## src/rtl/execute_alu_result_stage.sv

```systemverilog
// execute_alu_result_stage: ALU result register with CR0 derivation and pending/committed XER SO/OV/CA tracking
module execute_alu_result_stage #(
  parameter int REGSZ = 32
) (
  input  logic             clk,
  input  logic             reset,
  input  logic             in_valid,
  output logic             in_ready,
  input  logic [REGSZ-1:0] in_res,
  input  logic             in_co,
  input  logic             in_ov,
  input  logic             in_set_ca,
  input  logic             in_set_ov,
  input  logic             in_set_cr0,
  input  logic             in_wr_xer,
  input  logic             flush,
  output logic             out_valid,
  input  logic             out_ready,
  output logic [REGSZ-1:0] out_res,
  output logic [3:0]       out_cr0,
  output logic             out_set_cr0,
  output logic             xer_so,
  output logic             xer_ov,
  output logic             xer_ca,
  output logic             fwd_ca
);
  logic p_so, p_ov, p_ca, f_ov, f_ca, acc, con;
  logic e_so, e_ov, e_ca, n_so, n_ov, n_ca, lt, eq;
  assign in_ready = !out_valid || out_ready;
  assign acc = in_valid && in_ready && !flush;
  assign con = out_valid && out_ready && !flush;
  assign fwd_ca = (out_valid && f_ca) ? p_ca : xer_ca;
  always_comb begin
    e_so = (out_valid && !con) ? p_so : (con && f_ov) ? p_so : xer_so;
    e_ov = (out_valid && !con) ? p_ov : (con && f_ov) ? p_ov : xer_ov;
    e_ca = (out_valid && !con) ? p_ca : (con && f_ca) ? p_ca : xer_ca;
    n_so = in_wr_xer ? in_res[31] : e_so | (in_set_ov & in_ov);
    n_ov = in_wr_xer ? in_res[30] : in_set_ov ? in_ov : e_ov;
    n_ca = in_wr_xer ? in_res[29] : in_set_ca ? in_co : e_ca;
    lt = in_res[REGSZ-1];
    eq = in_res == '0;
  end
  always_ff @(posedge clk) begin
    if (reset) begin
      out_valid <= 1'b0;
      out_res <= '0;
      out_cr0 <= '0;
      out_set_cr0 <= 1'b0;
      {p_so, p_ov, p_ca, f_ov, f_ca} <= '0;
      {xer_so, xer_ov, xer_ca} <= '0;
    end else begin
      if (con && f_ov) {xer_so, xer_ov} <= {p_so, p_ov};
      if (con && f_ca) xer_ca <= p_ca;
      if (flush) out_valid <= 1'b0;
      else if (acc) out_valid <= 1'b1;
      else if (con) out_valid <= 1'b0;
      if (acc) begin
        out_res <= in_res;
        out_set_cr0 <= in_set_cr0;
        out_cr0 <= {lt, !lt && !eq, eq, n_so};
        {p_so, p_ov, p_ca} <= {n_so, n_ov, n_ca};
        f_ov <= in_wr_xer || in_set_ov;
        f_ca <= in_wr_xer || in_set_ca;
      end
    end
  end
endmodule

```

## config.mk

```make
export PLATFORM = ihp-sg13g2
export DESIGN_NAME = execute_alu_result_stage
export DESIGN_NICKNAME = d
export VERILOG_FILES = /design/src/rtl/execute_alu_result_stage.sv
export SDC_FILE = /design/constraint.sdc
export NUM_CORES = 1
export LEC_CHECK = 0
export ABC_CLOCK_PERIOD_IN_PS = 1150
export BUFFER_PORTS_ARGS = -buffer_cell sg13g2_buf_1
export CAP_MARGIN = 20
export CORE_MARGIN = 17
export CORE_UTILIZATION = 25
export DETAILED_ROUTE_END_ITERATION = 6
export GPL_TIMING_DRIVEN = 0
export HOLD_SLACK_MARGIN = 0.08
export PLACE_DENSITY_LB_ADDON = 0.2
export SLEW_MARGIN = 20
export SYNTH_ARGS = -nofsm -noshare
export SYNTH_HDL_FRONTEND = slang
export SYNTH_SLANG_ARGS = --single-unit
```

## constraint.sdc

```tcl
create_clock -name clk -period 1.15 [get_ports clk]
set_input_delay 0.1725 -clock clk [delete_from_list [all_inputs] [get_ports clk]]
set_output_delay 0.1725 -clock clk [all_outputs]
set_load 0.02 [all_outputs]
```

# After elaboration in Yosys (flattened, before gate mapping)
# Index checks and enable logic that the tools add are counted.
dict set report totals {
  register_bits 46
  in_bits 43
  output_inout_bits 43
  word_cells 52
}
dict set report classes {
  eq_ne 2
  mux 14
  n_bitwise 2
  reduce_logical 22
}
# cell count
set op_table {}
lappend op_table {{32-bit zero test} 1}
lappend op_table {{1-bit 2-to-1 mux} 14}
lappend op_table {{1-bit logical AND} 9}
lappend op_table {{3-bit != test, second input constant} 2}
lappend op_table {{1-bit zero test} 5}
lappend op_table {{2-bit AND reduction} 2}
lappend op_table {{1-bit logical OR} 3}
lappend op_table {{2-bit nonzero test} 1}
lappend op_table {{2-bit OR reduction} 1}
lappend op_table {{1-bit bitwise AND} 1}
lappend op_table {{1-bit OR} 1}

# Longest topological paths before layout
# Gate-level depths: netlist of run 1.
dict set report logic_depth {
  word_depth 7
  ltp_mapped 6
}

# Least setup slack after synthesis of run 1
# OpenSTA, ideal clock, no wires.
dict set report synth_path {
  kind {register to register}
  startpoint {register out_valid}
  endpoint {register p_ov}
  t_arrival_ns 0.802
  slack_ns 0.210
  stages_incl_launch_ff 7
  path_buffers 2
  synth_period_minus_slack_ns 0.940
  cell_sequence {dfrbpq_1 > nor2b_2 > or2_1 > buf_8 > buf_16 > a21oi_2 > a221oi_1}
}
dict set report synth_between {
  elab_chain_cells 7
  word_cells_on_any_way 15
  cone_classes {eq/ne: 1; mux: 4; reduce/logical: 10}
}
# item line_no
set synth_lines {}
lappend synth_lines {{from (decl)} 17} ;# output logic out_valid,
lappend synth_lines {{from (signal assigned)} 45} ;# out_valid <= 1'b0;
lappend synth_lines {{from (signal assigned)} 54} ;# if (flush) out_valid <= 1'b0;
lappend synth_lines {{from (signal assigned)} 55} ;# else if (acc) out_valid <= 1'b1;
lappend synth_lines {{1-bit logical AND (2 in a row)} 31} ;# assign con = out_valid && out_ready && !flush;
lappend synth_lines {{1-bit logical AND} 35} ;# e_ov = (out_valid && !con) ? p_ov : (con && f_ov) ? p_ov : xer_ov;
lappend synth_lines {{1-bit 2-to-1 mux (4 in a row)} -}
lappend synth_lines {{to (signal assigned)} 61} ;# {p_so, p_ov, p_ca} <= {n_so, n_ov, n_ca};
lappend synth_lines {{to (decl)} 27} ;# logic p_so, p_ov, p_ca, f_ov, f_ca, acc, con;
# Parallel ways exist; a longest one is shown, timed or not. The select of a mux whose other input is x is not followed.
# A chain may end at the register's enable or synchronous reset.

# Worst setup path in the final report of run 1
dict set report layout_path {
  startpoint {register out_valid}
  endpoint {register out_res[0]}
}
dict set report layout_between {
  elab_chain_cells 4
}
# item line_no
set layout_lines {}
lappend layout_lines {{1-bit zero test} 29} ;# assign in_ready = !out_valid || out_ready;
lappend layout_lines {{1-bit logical OR} 29}
lappend layout_lines {{1-bit logical AND (2 in a row)} 30} ;# assign acc = in_valid && in_ready && !flush;
lappend layout_lines {{to (signal assigned)} 58} ;# out_res <= in_res;
lappend layout_lines {{to (decl)} 19} ;# output logic [REGSZ-1:0] out_res,
# No other way between the ends.

==> summary.md, run 1 <==
| Metric | Value |
|---|---|
| Starting DRC count in detailed routing | `between 80 and 90` |
| DR pass1 iterations | `4` |
| DIE WIDTH | `between 150 and 200 um` |
| Synth area leaders | `dfrbpq_1 (56%), nand2_1 (13%), a21oi_1 (9.0%)` |
| Chip height | `about 160 um` |
| Most common cell in the netlist | `nand2_1` |
| Initial antenna violation count | `0` |
| Relative slew slack | `0.9015` |
| Post-synthesis cell count | `about 230` |
| Max cap viols | `0` |
| Placer Congestion | `about 0.52` |
| Final period util | `0.9181` |
| CTS tree | `built` |
| Clock transition at path regs | `roughly 0.05 ns` |
| Final nets | `423` |
| Routed len/inst | `between 20 and 25 um` |
| CP required | `1.24 ns` |
| Ys flop type | `dfrbpq_1` |
| Switching share of power | `0.1829` |
| P_leak | `625.2 nW` |
| Number of global-route vias before repair | `~2200` |
| Count of cell types in the netlist | `26` |
| Die Area | `about 0.025 mm^2` |
| FP Rows | `32` |
| Sequential share of power | `0.689` |
| Worst-case vdd ir drop | `about 4500 uV` |
| Via-per-instance ratio | `between 4 and 5` |
| Grt ovf | `0` |
| Worst skew pair latency | `about 0.24 ns` |
| Status | `finished, final reports clean` |
| Pwr per Cell Area | `616.9 mW/mm^2` |
| Pin count of the biggest net entering global routing | `9` |
| Worst path arrival time | `approximately 1.2 ns` |
| Post-synth top cells | `nand2_1 (71), dfrbpq_1 (44), a21oi_1 (38)` |
| Area post-placement | `a little under 0.005 mm^2` |
| Antenna diodes | `0` |
| Cell area after synthesis | `between 0.003 and 0.004 mm^2` |
| Crit path time final | `1.056 ns` |
| Boundary Pins | `between 80 and 90` |
| Drt drc | `0` |
| DP Cell Count | `between 300 and 400` |
| Clock Skew | `between 0.005 and 0.006 ns` |
| Number of flip-flops in the largest register | `32` |
| Initial core utilization | `0.2573` |
| Final WL | `about 9500 um` |
| All-layer global routing usage | `0.05355` |
| Core Box Area | `roughly 0.015 mm^2` |
| Synth-to-layout area growth | `32.42%` |
| Filler cells | `about 1000` |
| Comb pwr share | `0.097` |
| Int Pwr | `about 0.0026 W` |
| #FFs+latches synth | `44` |
| Final Hold Viols | `0` |
| Top cell type's share of synthesized area | `0.5614` |
| Detail Route Antenna Nets | `0` |
| Fmax | `about 950 MHz` |
| Fin cells | `between 300 and 400` |
| Detailed Place HPWL | `about 7800 um` |
| Clock Path Buffers | `2` |
| Synth Area per Inst | `roughly 17 um^2` |
| Final Setup Violations | `0` |
| Pwr Total | `0.003137 W` |
| CTS root buf | `buf_4` |
| Tap cells | `0` |
| Hold WS | `~0.095 ns` |
| Crit path capture type | `flip-flop` |
| CP startpoint kind | `flip-flop` |
| Ratio of cells with drive above 1 in the final layout | `0.08115` |
| Biggest regs | `out_res x32, out_cr0 x3` |
| Max-fanout violation count | `0` |
| Hold Buf Count CTS | `0` |
| CTS Sinks | `between 40 and 50` |
| Maximum fanout along the worst path | `8` |
| Clk pwr share | `0.214` |
| Class of the worst hold path | `input port to flip-flop` |
| H-tree levels | `3` |
| Post-synth top area cell | `dfrbpq_1` |
| CTS Buf Count | `9` |
| Ys Warns | `1` |
| Final Cell Area | `just over 0.005 mm^2` |
| Largest Register | `out_res` |
| Setup_tns | `0 ns` |
| Sequential share of the synthesized area | `0.5614` |
| First-pass GRT wire length | `14320 um` |
| Total number of vias | `1900` |
| Worst slew pin tran | `about 0.25 ns` |
| Psw | `~0.00057 W` |
| Unrepaired setup endpoints after global routing | `false` |
| Final Slew Violations | `0` |
| Buffers on Ports | `between 80 and 90` |
| Setup CP Type | `flip-flop to flip-flop` |
[layout make-up]
| class | count | area (um^2) | area share |
|---|---|---|---|
| inverter | 5 | 27.22 | 0.005353 |
| multi-input combinational | 161 | 1404 | 0.2762 |
| clock buffer | 9 | 130.6 | 0.02570 |
| clock inverter | 4 | 21.77 | 0.004283 |
| timing repair buffer | 99 | 774.7 | 0.1524 |
| sequential | 44 | 2157 | 0.4243 |
| buffer | 16 | 248.6 | 0.04889 |
| tie | 44 | 319.3 | 0.06281 |
[placed cells by master, fill, tap and decap left out]
| cell type | instances |
|---|---|
| a21oi_1 | 38 |
| buf_8 | 5 |
| buf_2 | 2 |
| nand4_1 | 4 |
| buf_1 | 98 |
| nand2_1 | 71 |
| tiehi | 44 |
| nor4_1 | 9 |
| nand2b_1 | 4 |
| mux2_1 | 1 |
| buf_16 | 1 |
| or4_1 | 2 |
| dfrbpq_1 | 43 |
| nor2_1 | 6 |
| and2_1 | 1 |
| nor2_2 | 1 |
| nand2b_2 | 1 |
| nand3b_1 | 1 |
| or3_1 | 1 |
| or2_1 | 2 |
| a221oi_1 | 3 |
| nor2b_1 | 1 |
| nor3_1 | 7 |
| buf_4 | 18 |
| inv_1 | 9 |
| dfrbpq_2 | 1 |
| o21ai_1 | 6 |
| nor2b_2 | 1 |
| a21oi_2 | 1 |
[power groups by stage]
stage	clock [W]	combinational (W)	sequential (W)
3_3_place_gp	0	0.000284	0.00219
5_1_grt	0.000762	0.000343	0.00216
4_1_cts	0.000703	0.000305	0.00216
3_5_place_dp	0	0.000296	0.00219
2_1_floorplan	0	0.000136	0.00222
6_report	0.000671	0.000304	0.00216
[routing by layer]
layer	global-route usage	share of wire	wire, um
Metal5	0	0	0
Metal3	0.09488	0.51	4858
Metal4	0	0.0069	66
Metal2	0.1219	0.48	4592
[metrics by stage]
step,setup slack [ns],utilization
after floorplan,0.2103,-
after CTS,0.02638,0.3390
final,0.09416,0.3407
after global routing,0.002032,0.3407
after global placement,-0.06514,0.3191
after detailed placement,-0.2534,0.3254
[kinds of logic (layout without fill, tap and decap cells)]
kind of cell | count (synthesis) | count (layout) | synth area share
other cells | 1 | 44 | 0.001890
compound gates | 48 | 48 | 0.1191
simple gates | 112 | 112 | 0.2410
buf+inv | 21 | 133 | 0.07183
mux | 1 | 1 | 0.004726
flops | 44 | 44 | 0.5614
[timing repair]
item	in CTS	in global routing
resized for setup	12	5
pin swaps	0	0
endpoints found under the setup margin	36	29
setup buffers	2	0
[worst max-delay path, stage by stage, from the launching register on]
cell,delay (ns)
dfrbpq_2,0.21
nor2b_2,0.14
or2_1,0.11
buf_8,0.10
buf_8,0.08
buf_2,0.11
nand2_1,0.07
a21oi_1,0.09
[final timing paths]
kind,from,to,slack (ns),cells past startpoint
setup reg to reg,out_valid,out_res[0],0.09,7
hold reg to reg,out_res[12],out_res[12],0.30,2
hold / removal,reset,f_ca,0.1,2
setup / recovery,out_valid,out_res[0],0.09,7
Power figures use the tool's default switching activity.
==> run 2, diff against run 1 <==
CORE_ASPECT_RATIO = 0.7   (was not set)
GPL_TIMING_DRIVEN = not set   (was 0)
SLEW_MARGIN = not set   (was 20)
==> summary.md, run 2 (synthesis gave the netlist of run 1 again) <==
| Metric | Value |
|---|---|
| Metal4 Wirelength | `about 34 um` |
| Crit path time final | `1.020 ns` |
| Worst flop-to-flop path endpoint | `out_res[0]` |
| Max cap viols | `0` |
| Number of global-route vias before repair | `approximately 2100` |
| Antenna diodes | `0` |
| Hold Path Sink | `out_valid` |
| Footprint of the multi-input gates | `0.001403 mm^2` |
| Final Cell Area | `0.005020 mm^2` |
| Final nets | `~420` |
| H-tree levels | `3` |
| Worst Hold Depth | `2` |
| Hold WS | `roughly 0.13 ns` |
| FP Rows | `26` |
| Crit path max-delay family | `simple AND/OR/NAND/NOR gates` |
| Starting DRC count in detailed routing | `~110` |
| Final Slew Violations | `0` |
| Drt drc | `0` |
| Worst R2R Start | `out_valid` |
| Synth-to-layout area growth | `30.77%` |
| Final Hold Viols | `0` |
| Setup_tns | `0 ns` |
| CTS Buf Count | `9` |
| Maximum fanout along the worst path | `8` |
| Worst path arrival time | `approximately 1.1 ns` |
| Filler cells | `991` |
| R2R cell count | `6` |
| Max-fanout violation count | `0` |
| DR WL Metal3 | `between 4000 and 5000 um` |
| Chip height | `137.7 um` |
| Hold Buf Count CTS | `0` |
| P_leak | `between 600 and 700 nW` |
| Tap cells | `0` |
| CP required | `1.20 ns` |
| Grt ovf | `0` |
| Pwr per Cell Area | `~700 mW/mm^2` |
| Post-CTS setup buffer count | `0` |
| Crit path largest cell delay | `~0.21 ns` |
| R2R Setup Slk | `about 0.13 ns` |
| Via-per-instance ratio | `4.979` |
| Number of flip-flops in the largest register | `32` |
| Ratio of cells with drive above 1 in the final layout | `0.07447` |
| Setup CP Type | `flip-flop to flip-flop` |
| Clock Path Buffers | `2` |
| Status | `finished, final reports clean` |
| Slowest-stage cell, CP | `dfrbpq_1` |
| Commonest non-fill, non-tap cell in the layout | `buf_1` |
| CP startpoint kind | `flip-flop` |
| CTS root buf | `buf_8` |
| Clock Skew | `0.004947 ns` |
| All-layer global routing usage | `0.05155` |
| Class of the worst hold path | `input port to flip-flop` |
| First-pass GRT wire length | `~14000 um` |
| WL Metal2 | `approximately 4400 um` |
| Worst Path Buf+Inv | `2` |
| Detail Route Antenna Nets | `0` |
| Die Area | `~0.025 mm^2` |
| Pin count of the biggest net entering global routing | `9` |
| DR pass1 iterations | `4` |
| Clock transition at path regs | `approximately 0.030 ns` |
| Worst slew pin tran | `roughly 0.27 ns` |
| Final WL | `between 9000 and 10000 um` |
| Pwr Total | `approximately 0.0035 W` |
| Detailed Place HPWL | `between 7000 and 8000 um` |
| DIE WIDTH | `roughly 180 um` |
| Largest Register | `out_res` |
| Initial antenna violation count | `0` |
| Worst-case vdd ir drop | `roughly 32000 uV` |
| Crit path capture type | `flip-flop` |
| Crit path cell chain | `nor2b_2 -> or2_2 -> buf_4 -> buf_8 -> nand2_1 -> a21oi_1` |
| Final Setup Violations | `0` |
| Area post-placement | `0.004783 mm^2` |
| Core Box Area | `between 0.01 and 0.015 mm^2` |
| Most frequent cells in the layout | `buf_1 (94), nand2_1 (71), dfrbpq_1 (44), tiehi (44), a21oi_1 (38)` |
| Initial core utilization | `0.2651` |
| Relative slew slack | `0.8904` |
| CTS Sinks | `44` |
| Placer Congestion | `0.5131` |
| Boundary Pins | `86` |
| Final period util | `0.8873` |
| Worst skew pair latency | `0.18 ns` |
| CTS tree | `built` |
| Storage cell area | `0.002156 mm^2` |
| Buffers on Ports | `85` |
| Final Core Density | `0.3467` |
| HP Start | `flush` |
| Routed len/inst | `around 24 um` |
| Fmax | `around 980 MHz` |
| Unrepaired setup endpoints after global routing | `false` |
| Biggest regs | `out_res x32, out_cr0 x3` |
| Total number of vias | `~1900` |
[run 2: power breakdown]
group | internal (W) | switching (W)
sequential | 0.00215 | 0.0000197
combinational | 0.000102 | 0.000176
clock | 0.000586 | 0.000415
total | 0.00284 | 0.000611
[run 2: cell type report]
class / count / share of cell area
multi-input cells: 161 / 0.2794
tie cells: 44 / 0.06361
flip-flops and latches: 44 / 0.4293
inverters: 5 / 0.005421
clock inverters: 4 / 0.004337
clock buffers: 9 / 0.04228
repair buffers: 109 / 0.1756
[run 2: per-stage QoR]
step,cells,worst slack [ns]
2_1_floorplan,270,0.2103
3_3_place_gp,363,0.009774
3_5_place_dp,363,0.01052
4_1_cts,376,0.05504
5_1_grt,376,0.008767
6_report,376,0.1296
[run 2: how the worst max path moves through the flow]
| stage | startpoint | end | depth (start not counted) |
|---|---|---|---|
| after floorplan | out_valid | p_ov | 6 |
| after global placement | in_res[12] | out_cr0[1] | 5 |
| after detailed placement | in_res[12] | out_cr0[1] | 5 |
| after CTS | out_valid | out_res[6] | 6 |
| after global routing | out_valid | out_cr0[0] | 5 |
| final | out_valid | out_res[0] | 6 |
[run 2: metal layers]
metal / up-vias / share of wire / track usage
Metal1: 1054 / - / -
Metal2: 810 / 0.48 / 0.1124
Metal3: 8 / 0.52 / 0.09524
Metal4: 0 / 0.0037 / 0
Metal5: - / 0 / 0
[run 2: repair_timing]
item,4_1_cts,5_1_grt
endpoints found under the setup margin,0,27
resized for setup,0,2
endpoints found under the hold margin,0,0
[run 2: worst register-to-register path: stages (launching register included)]
cell      delay, ns
dfrbpq_1       0.21
nor2b_2        0.16
or2_2          0.16
buf_4          0.14
buf_8          0.10
nand2_1        0.05
a21oi_1        0.08
